==> src/rtl/instruction_fetch_unit.sv <==
`default_nettype none
// ============================================================================
// Module      : instruction_fetch_unit
// Description : PC owner and IF/ID pipeline register with stall, flush and
//               branch redirect.
// Revision    : 1.0 - initial release
// ============================================================================
module instruction_fetch_unit #(
  parameter logic [31:0] RESET_PC = 32'h0000_0000,
  parameter logic [31:0] NOP_WORD = 32'h0000_0000
) (
  input  logic        Clk,
  input  logic        Reset,
  input  logic        Stall,
  input  logic        Flush,
  input  logic        BranchTaken,
  input  logic [31:0] BranchTarget,
  input  logic [31:0] Instruction,
  output logic [31:0] Address,
  output logic [31:0] PCResult,
  output logic [31:0] IF_ID_Instruction,
  output logic [31:0] IF_ID_PCPlus4,
  output logic        IF_ID_Valid
);

  logic [31:0] pc_q, pc_d;
  logic [31:0] ifid_instr_q, ifid_instr_d;
  logic [31:0] ifid_pc4_q, ifid_pc4_d;
  logic        ifid_valid_q, ifid_valid_d;
  logic [31:0] w_pc_plus4;

  assign w_pc_plus4 = pc_q + 32'd4;

  // Redirect outranks stall; a stalled flush still drops IF/ID contents.
  always_comb begin
    pc_d         = pc_q;
    ifid_instr_d = ifid_instr_q;
    ifid_pc4_d   = ifid_pc4_q;
    ifid_valid_d = ifid_valid_q;
    if (BranchTaken) begin
      pc_d         = {BranchTarget[31:2], 2'b00};
      ifid_instr_d = NOP_WORD;
      ifid_pc4_d   = 32'd0;
      ifid_valid_d = 1'b0;
    end else if (Stall) begin
      if (Flush) begin
        ifid_instr_d = NOP_WORD;
        ifid_pc4_d   = 32'd0;
        ifid_valid_d = 1'b0;
      end
    end else begin
      pc_d = w_pc_plus4;
      if (Flush) begin
        ifid_instr_d = NOP_WORD;
        ifid_pc4_d   = 32'd0;
        ifid_valid_d = 1'b0;
      end else begin
        ifid_instr_d = Instruction;
        ifid_pc4_d   = w_pc_plus4;
        ifid_valid_d = 1'b1;
      end
    end
  end

  always_ff @(posedge Clk or posedge Reset) begin
    if (Reset) begin
      pc_q         <= {RESET_PC[31:2], 2'b00};
      ifid_instr_q <= NOP_WORD;
      ifid_pc4_q   <= 32'd0;
      ifid_valid_q <= 1'b0;
    end else begin
      pc_q         <= pc_d;
      ifid_instr_q <= ifid_instr_d;
      ifid_pc4_q   <= ifid_pc4_d;
      ifid_valid_q <= ifid_valid_d;
    end
  end

  assign Address           = pc_q;
  assign PCResult          = pc_q;
  assign IF_ID_Instruction = ifid_instr_q;
  assign IF_ID_PCPlus4     = ifid_pc4_q;
  assign IF_ID_Valid       = ifid_valid_q;

endmodule
`default_nettype wire

==> config.mk <==
export PLATFORM = ihp-sg13g2
export DESIGN_NAME = instruction_fetch_unit
export DESIGN_NICKNAME = d
export VERILOG_FILES = /design/src/rtl/instruction_fetch_unit.sv
export SDC_FILE = /design/constraint.sdc
export NUM_CORES = 1
export LEC_CHECK = 0
export BUFFER_PORTS_ARGS = -buffer_cell sg13g2_buf_4
export CORE_MARGIN = 30
export CORE_UTILIZATION = 45
export DETAILED_ROUTE_END_ITERATION = 12
export PLACE_DENSITY_LB_ADDON = 0.05
export SLEW_MARGIN = 40
export SYNTH_ARGS = -nofsm -noshare
export SYNTH_HDL_FRONTEND = slang
export SYNTH_SLANG_ARGS = --single-unit
export TNS_END_PERCENT = 20
==> constraint.sdc <==
create_clock -name Clk -period 3.6 [get_ports Clk]
set_input_delay 0 -clock Clk [delete_from_list [all_inputs] [get_ports Clk]]
set_output_delay 0 -clock Clk [all_outputs]
set_load 0.01 [all_outputs]
==> results of run 1 <==
[per-stage QoR]
step | cells | cell area (sq um) | power, mW | util [%] | hold WS, ps
after floorplan | 618 | 9480 | 1.70 | - | 99.4
after global placement | 784 | 11900 | 1.89 | 57.3 | 166
after detailed placement | 784 | 11900 | 1.90 | 57.3 | 167
after CTS | 868 | 13700 | 2.93 | 66.0 | 13.2
after global routing | 868 | 13700 | 3.01 | 66.0 | 47.4
final | 868 | 13700 | 2.91 | 66.0 | 29.2
[kinds of logic after synthesis]
kind of cell,synth area share [%]
xor+xnor,4.00
simple gates,23.5
compound gates,12.1
buf+inv,12.1
other cells,0.0769
flops,48.3
[flip-flops by register name, indices dropped and copies added (netlist names)]
signal,count
IF_ID_PCPlus4,30
IF_ID_Valid,1
IF_ID_Instruction,32
Address,30
[worst min-delay path, stage by stage]
cell	delay, ps
buf_4	80
nor3_1	80
a22oi_1	100
inv_1	30
[final timing paths]
check / start / to / slack, ps / depth (start not counted)
worst min-delay path: Flush / IF_ID_Instruction[7]$_DFFE_PP0P_ / 30 / 4
max in group asynchronous: Reset / Address[28]$_DFFE_PP0P_ / 2600 / 6
worst min register to register: IF_ID_PCPlus4[10]$_DFFE_PP0P_ / IF_ID_PCPlus4[10]$_DFFE_PP0P_ / 290 / 2
worst max-delay path: Address[12]$_DFFE_PP0P_ / Address[24]$_DFFE_PP0P_ / 1720 / 6
min in group asynchronous: Reset / IF_ID_Instruction[10]$_DFFE_PP0P_ / 140 / 3
worst max register to register: Address[12]$_DFFE_PP0P_ / Address[24]$_DFFE_PP0P_ / 1720 / 6
[per-layer routing]
| metal | share of wire (%) | vias to the layer above | wire length [um] | global-route usage [%] |
|---|---|---|---|---|
| Metal5 | 0 | - | 0 | 0 |
| Metal4 | 1.7 | 0 | 453 | 0.0315 |
| Metal3 | 47 | 94 | 12600 | 14.0 |
| Metal2 | 51 | 2435 | 13700 | 20.4 |
| Metal1 | - | 2654 | - | - |
[cell type report]
type	count	area share, %
clock buffers	17	5.47
clock inverters	3	0.119
repair buffers	330	31.7
tie cells	6	0.318
flip-flops and latches	93	33.3
inverters	44	1.75
multi-input cells	375	27.3
[timing repair]
action | 4_1_cts | 5_1_grt
endpoints found under the setup margin | 0 | 0
hold endpoints to repair | 62 | 0
hold buffers | 64 | 0
[cell usage in the layout, fill, tap and decap left out, drive strengths merged]
| cell | synthesis | final |
|---|---|---|
| or2 | 2 | 2 |
| or3 | 2 | 2 |
| nand2 | 53 | 53 |
| nand3b | 3 | 3 |
| o21ai | 54 | 54 |
| tielo | 1 | 6 |
| and4 | 3 | 3 |
| nor4 | 12 | 12 |
| nor2 | 17 | 17 |
| xor2 | 2 | 2 |
| nor2b | 22 | 22 |
| inv | 44 | 47 |
| nand3 | 47 | 47 |
| xnor2 | 24 | 24 |
| nand4 | 18 | 18 |
| dfrbpq | 93 | 93 |
| dlygate4sd3 | 0 | 64 |
| buf | 99 | 283 |
| nand2b | 4 | 4 |
| nor3 | 23 | 23 |
| and2 | 14 | 14 |
| a22oi | 57 | 57 |
| a21o | 3 | 3 |
| or4 | 15 | 15 |
[power groups by stage]
stage	Sequential, mW	Clock, mW	Combinational [mW]
final	1.51	0.979	0.418
after global routing	1.52	1.03	0.454
after CTS	1.51	0.996	0.419
after detailed placement	1.52	0	0.372
after global placement	1.52	0	0.367
after floorplan	1.52	0	0.178
[cells in the mapped netlist (all sizes together)]
| library cell | count |
|---|---|
| nor4 | 12 |
| nor3 | 23 |
| nor2b | 22 |
| nor2 | 17 |
| a21o | 3 |
| xnor2 | 24 |
| nand3 | 47 |
| nand3b | 3 |
| or2 | 2 |
| or4 | 15 |
| and4 | 3 |
| xor2 | 2 |
| inv | 44 |
| buf | 99 |
| o21ai | 54 |
| and2 | 14 |
| nand4 | 18 |
| nand2b | 4 |
| a22oi | 57 |
| tielo | 1 |
| dfrbpq | 93 |
| nand2 | 53 |
| or3 | 2 |
| dlygate4sd1 | 1 |
==> flow_summary.json, run 1 <==
{
  "crit_buf_inv": 2,
  "die_h_um": 205,
  "setup_viol": 0,
  "min_period_over_period_pct": 52.3,
  "hold_class": "primary input to register",
  "worst_path_max_delay_cell": "or4_1",
  "outcome": "complete, but fails checks",
  "via_count": 5183,
  "grt_pass1_wl_um": 40100,
  "fp-row-count": 38,
  "yosys_warnings": 1,
  "antenna_found_initial": 0,
  "synth_top_area_share_pct": 48.3,
  "hold_violations": 0,
  "crit_fanout": 8,
  "pwr_density_cell_nw_per_um2": 212,
  "nNetsFinal": 936,
  "seqPwrFrac_pct": 52.0,
  "area_growth_pct": 45.0,
  "synth_seq_cells": 93,
  "antennaDiodeCount": 0,
  "drc": 0,
  "syn-cell-area_sq_um": 9440,
  "fmax_mhz": 531,
  "tns_ps": 0,
  "avgSynthCellArea_sq_um": 15.4,
  "numCtsBuffers": 17,
  "initial_core_util_pct": 45.5,
  "dp_slack_ps": 1760,
  "p_sw_share_pct": 18.8,
  "clockPowerShare_pct": 33.7,
  "area.sequential_sq_um": 4560,
  "clock_latency_ps": 300,
  "slew_headroom_pct": 81.7,
  "post-dp-hpwl_um": 21100,
  "cp.arrival_ps": 2060,
  "crit_chain": "nand3_1 > or4_1 > buf_1 > or4_1 > nand3_1 > dlygate4sd3_1",
  "wl_um": 26700,
  "syn_inst": 613,
  "die_area_sq_um": 42000,
  "cts_max_path_buffers": 2,
  "die_width_um": 205,
  "failed_checks": "max-fanout violations",
  "grt_max_degree": 17,
  "initialDrtViolationCount": 214,
  "setup_ws_ps": 1720,
  "ys_seq_area_share_pct": 48.3,
  "core_area_sq_um": 20800,
  "viasPerCell": 5.97,
  "grt_pass1_vias": 5457,
  "max_cap_violations": 0,
  "crit_family": "simple AND/OR/NAND/NOR gates",
  "cts_tree": "done",
  "slew_viol_final": 0,
  "io_pins": 198,
  "critPathKind": "register to register",
  "worstMarginPinSlew_ps": 458,
  "power_frac_comb_pct": 14.4,
  "clk_pin_slew_worst_paths_ps": 30,
  "cts_resized": 0,
  "routedWlPerCell_um": 30.7,
  "synth_top_area_cell": "dfrbpq_1",
  "leakage_nw": 570,
  "max_stage_delay_ps": 390,
  "io_buffers": 189,
  "period_minus_slack_ps": 1880,
  "n_tap_cell": 0,
  "ir_drop_mv": 2.22,
  "crit_required_ps": 3780,
  "synth_area_leaders": "dfrbpq_1, a22oi_1, buf_1",
  "clockRootBuffer": "buf_8",
  "overflow": 0,
  "postCtsSetupBuffers": 0,
  "htreeDepth": 4,
  "worstSetupStartpointType": "register",
  "grt_setup_unrepaired": "no",
  "cts_sinks": 93,
  "grt_use_total_pct": 8.44,
  "gp_congestion": 0.591,
  "fin_skew_ps": 12.5,
  "p_switching_mw": 0.546,
  "multi_input_area_sq_um": 3740,
  "internal-power_mw": 2.36,
  "drive_gt1_share_pct": 24.2,
  "fillers": 984,
  "drv_fanout": 1,
  "yosysUniqueCellTypes": 29,
  "crit_path_end_kind": "register",
  "dr.pass1.iters": 4,
  "ant_nets": 0
}
No activity file was read; power rests on OpenSTA's default activity.
==> run 2: changes to the inputs <==
Clock period 3.6 ns to 1.96 ns, I/O delays scaled along.
==> run 2 against run 1 <==
  * The flow still finishes with violations (max-fanout violations)
  * Sequential cell count unchanged
  * First-iteration DRC count increased by 33%
  * Routed wire length decreased by 2.5%
  * Sequential power increased by 84%
  * Largest cell class unchanged
==> flow_summary.json, run 2 (synthesized netlist as in run 1, its figures left out) <==
{
  "outcome": "complete, but fails checks",
  "failed_checks": "max-fanout violations",
  "min_period_over_period_pct": 80.1,
  "cp.arrival_ps": 1740,
  "period_minus_slack_ps": 1570,
  "grt_pass1_wl_um": 39100,
  "dr.pass1.iters": 4,
  "io_buffers": 189,
  "whs_path_depth": 4,
  "crit_path_end_kind": "register",
  "hp-start": "BranchTaken",
  "fin_skew_ps": 7.01,
  "fp-row-count": 38,
  "worstSetupStartpointType": "register",
  "clockRootBuffer": "buf_8",
  "drc": 0,
  "grt_setup_unrepaired": "no",
  "cts_resized": 0,
  "initialDrtViolationCount": 284,
  "fmax_mhz": 637,
  "timing.hold.ws_ps": 34.9,
  "worstMarginPinSlew_ps": 500,
  "place_inst": 789,
  "crit_required_ps": 2130,
  "pwr_density_cell_nw_per_um2": 389,
  "routedWlPerCell_um": 29.9,
  "tns_ps": 0,
  "drive_gt1_share_pct": 24.5,
  "numCtsBuffers": 17,
  "final_cell_mix": "buf_4, dfrbpq_1, buf_1",
  "ant_nets": 0,
  "fin_cells": 871,
  "initial_core_util_pct": 45.5,
  "ir_drop_mv": 7.10,
  "slew_viol_final": 0,
  "via_count": 5171,
  "drv_fanout": 1,
  "max_cap_violations": 0,
  "hold_class": "primary input to register",
  "overflow": 0,
  "reg2reg_depth": 5,
  "postCtsSetupBuffers": 0,
  "dp_slack_ps": 395,
  "htreeDepth": 4,
  "post-dp-hpwl_um": 20800,
  "nNetsFinal": 939,
  "clock_latency_ps": 300,
  "n_tap_cell": 0,
  "gp_congestion": 0.592,
  "io_pins": 198,
  "antenna_found_initial": 0,
  "setup_ws_ps": 390,
  "slew_headroom_pct": 80.0,
  "leakage_nw": 566,
  "grt_use_total_pct": 8.22,
  "stdcell_area_sq_um": 13700,
  "reg2reg_from": "Address[12]$_DFFE_PP0P_",
  "area_growth_pct": 45.4,
  "antennaDiodeCount": 0,
  "wl_um": 26000,
  "crit_fanout": 8,
  "die_width_um": 205,
  "setup_viol": 0,
  "worstHoldEndpoint": "Address[10]$_DFFE_PP0P_",
  "largest_register_ffs": 32,
  "r2r-end": "Address[23]$_DFFE_PP0P_",
  "grt_max_degree": 17,
  "grt_pass1_vias": 5342,
  "utilization_pct": 66.2,
  "r2r_setup_slack_ps": 390,
  "total_power_mw": 5.35,
  "hold_violations": 0,
  "die_h_um": 205,
  "cts_sinks": 93,
  "clk_pin_slew_worst_paths_ps": 30,
  "die_area_sq_um": 42000,
  "dpl-instance-area_sq_um": 12000,
  "core_area_sq_um": 20800,
  "hold_buffers": 62,
  "layout_commonest_cell": "buf_4",
  "viasPerCell": 5.94,
  "cts_tree": "done",
  "critPathKind": "register to register",
  "cts_max_path_buffers": 2
}
-- run 2: how the worst max path moves through the flow --
stage          depth (start not counted)                       endpoint               startpoint  slack [ps]
2_1_floorplan                          1        Address[10]$_DFFE_PP0P_                    Reset         150
3_3_place_gp                           5  IF_ID_PCPlus4[26]$_DFFE_PP0P_  Address[12]$_DFFE_PP0P_         420
3_5_place_dp                           5  IF_ID_PCPlus4[22]$_DFFE_PP0P_  Address[12]$_DFFE_PP0P_         390
4_1_cts                                5  IF_ID_PCPlus4[26]$_DFFE_PP0P_  Address[12]$_DFFE_PP0P_         380
5_1_grt                                5  IF_ID_PCPlus4[20]$_DFFE_PP0P_  Address[12]$_DFFE_PP0P_         250
6_report                               5        Address[23]$_DFFE_PP0P_  Address[12]$_DFFE_PP0P_         390
-- run 2: worst max-delay path: stages (launching register included) --
cell and delay, ps:
dfrbpq_1 280, nand3_1 310, nor4_2 500, buf_1 190
nand4_1 100, nand3_1 70
-- run 2: cell type report --
class | count | area [sq um]
tie | 6 | 43.5
clock inverter | 3 | 16.3
timing repair buffer | 333 | 4390
multi-input combinational | 375 | 3740
inverter | 44 | 240
sequential | 93 | 4560
fill | 1001 | 7020
clock buffer | 17 | 749
-- run 2: power breakdown --
group / switching (mW) / internal [mW]
Clock: 0.582 / 1.23
Combinational: 0.345 / 0.417
Sequential: 0.0819 / 2.70
Total: 1.01 / 4.34
-- run 2: layer usage --
| metal | track usage (%) | up-vias | wire length [um] |
|---|---|---|---|
| Metal1 | - | 2663 | - |
| Metal5 | 0 | - | 15 |
| Metal3 | 13.8 | 106 | 12300 |
| Metal2 | 19.7 | 2399 | 13300 |
| Metal4 | 0 | 3 | 403 |
==> run 3: changes to the inputs <==
Clock period 1.96 ns to 1.6 ns, I/O delays scaled along.
==> run 3 against run 2 <==
  * The run still ends with max-fanout violations unresolved
  * Via count increased by 2.3%
  * Non-clock buffer count grew 16
  * Power grew 23%
  * Largest cell class unchanged
  * Highest routed layer is now Metal4
==> flow_summary.json, run 3 (synthesized netlist as in run 1, its figures left out) <==
{
  "core_area_sq_um": 20800,
  "grt_setup_unrepaired": "no",
  "slew_headroom_pct": 84.4,
  "drive_gt1_share_pct": 24.4,
  "gp_congestion": 0.601,
  "clock_latency_ps": 300,
  "worstMarginPinSlew_ps": 392,
  "final_cell_mix": "buf_4, dfrbpq_1, buf_1",
  "post-dp-hpwl_um": 21400,
  "clk_pin_slew_worst_paths_ps": 30,
  "max_cap_violations": 0,
  "area_growth_pct": 46.6,
  "grt_use_total_pct": 8.53,
  "tns_ps": 0,
  "routedWlPerCell_um": 30.3,
  "total_power_mw": 6.56,
  "failed_checks": "max-fanout violations",
  "cts_tree": "done",
  "dpl-instance-area_sq_um": 12000,
  "antennaDiodeCount": 0,
  "slew_viol_final": 0,
  "die_width_um": 205,
  "fp-row-count": 38,
  "cp.arrival_ps": 1690,
  "overflow": 0,
  "initialDrtViolationCount": 275,
  "setup_viol": 0,
  "dr.pass1.iters": 4,
  "clockRootBuffer": "buf_8",
  "antenna_found_initial": 0,
  "wl_um": 26900,
  "grt_max_degree": 17,
  "routed-wl-metal3_um": 12700,
  "htreeDepth": 4,
  "ant_nets": 0,
  "pwr_density_cell_nw_per_um2": 474,
  "grt_pass1_wl_um": 40900,
  "min_period_over_period_pct": 94.6,
  "io_pins": 198,
  "nNetsFinal": 955,
  "numCtsBuffers": 17,
  "drv_fanout": 1,
  "hold_class": "primary input to register",
  "crit_fanout": 8,
  "postCtsSetupBuffers": 0,
  "dr_wl_metal4_um": 674,
  "critPathKind": "register to register",
  "io_buffers": 189,
  "cts_sinks": 93,
  "wl_metal2_um": 13500,
  "hold_violations": 0,
  "leakage_nw": 563,
  "die_h_um": 205,
  "cts_max_path_buffers": 2,
  "largest_register_ffs": 32,
  "outcome": "complete, but fails checks",
  "ir_drop_mv": 7.78,
  "fillers": 979,
  "period_minus_slack_ps": 1510,
  "die_area_sq_um": 42000,
  "grt_pass1_vias": 5558,
  "worstSetupStartpointType": "register",
  "viasPerCell": 5.97,
  "initial_core_util_pct": 45.5,
  "layout_commonest_cell": "buf_4",
  "crit_path_end_kind": "register",
  "fin_skew_ps": 13.3,
  "via_count": 5292,
  "stdcell_area_sq_um": 13800,
  "crit_required_ps": 1780,
  "top_layer": "Metal4",
  "drc": 0,
  "n_tap_cell": 0,
  "fmax_mhz": 661
}
-- run 3: stage by stage --
stage          setup slack (ps)  cells  hold slack, ps  utilization [%]
3_3_place_gp                172    804             164             58.1
2_1_floorplan               320    618            99.4                -
5_1_grt                    6.23    887            68.7             66.7
4_1_cts                    93.2    887            46.5             66.7
3_5_place_dp               97.4    804             168             58.1
6_report                   86.6    887            45.7             66.7
-- run 3: final timing paths --
path / cells past startpoint / end / start / slack, ps
worst min-delay path: 4 / Address[20]$_DFFE_PP0P_ / BranchTaken / 50
worst max-delay path: 5 / IF_ID_PCPlus4[21]$_DFFE_PP0P_ / Address[15]$_DFFE_PP0P_ / 90
min in group asynchronous: 3 / IF_ID_Instruction[3]$_DFFE_PP0P_ / Reset / 350
worst max register to register: 5 / IF_ID_PCPlus4[21]$_DFFE_PP0P_ / Address[15]$_DFFE_PP0P_ / 90
max in group asynchronous: 5 / IF_ID_PCPlus4[16]$_DFFE_PP0P_ / Reset / 670
worst min register to register: 2 / IF_ID_PCPlus4[15]$_DFFE_PP0P_ / IF_ID_PCPlus4[15]$_DFFE_PP0P_ / 290
-- run 3: final cells by class --
type	count	area (sq um)	share of cell area [%]
inverters	44	241	1.74
repair buffers	349	4500	32.5
clock inverters	3	16.3	0.118
clock buffers	17	749	5.41
tie cells	6	43.5	0.315
multi-input cells	375	3740	27.0
flip-flops and latches	93	4560	32.9
-- run 3: power by group --
group,switching (mW),internal [mW],total (mW)
clock network,0.706,1.50,2.21
registers,0.0791,3.30,3.38
logic,0.454,0.519,0.973
-- run 3: repair_timing --
| action | in CTS | in global routing |
|---|---|---|
| hold buffers | 63 | 0 |
| endpoints found under the hold margin | 64 | 0 |
| setup endpoints to repair | 0 | 1 |
| gates resized for setup | 0 | 0 |
-- run 3: worst max-delay path, cell delays in order, from the launching register on --
cell and delay [ps]:
dfrbpq_1 250, nand4_1 290, or4_1 390, buf_1 190
or4_1 230, nand3_1 50
-- run 3: routing by layer --
metal   track usage (%)  vias up
Metal1                -     2698
Metal2             20.5     2465
Metal3             14.1      129
Metal4            0.147        0
Metal5                0        -
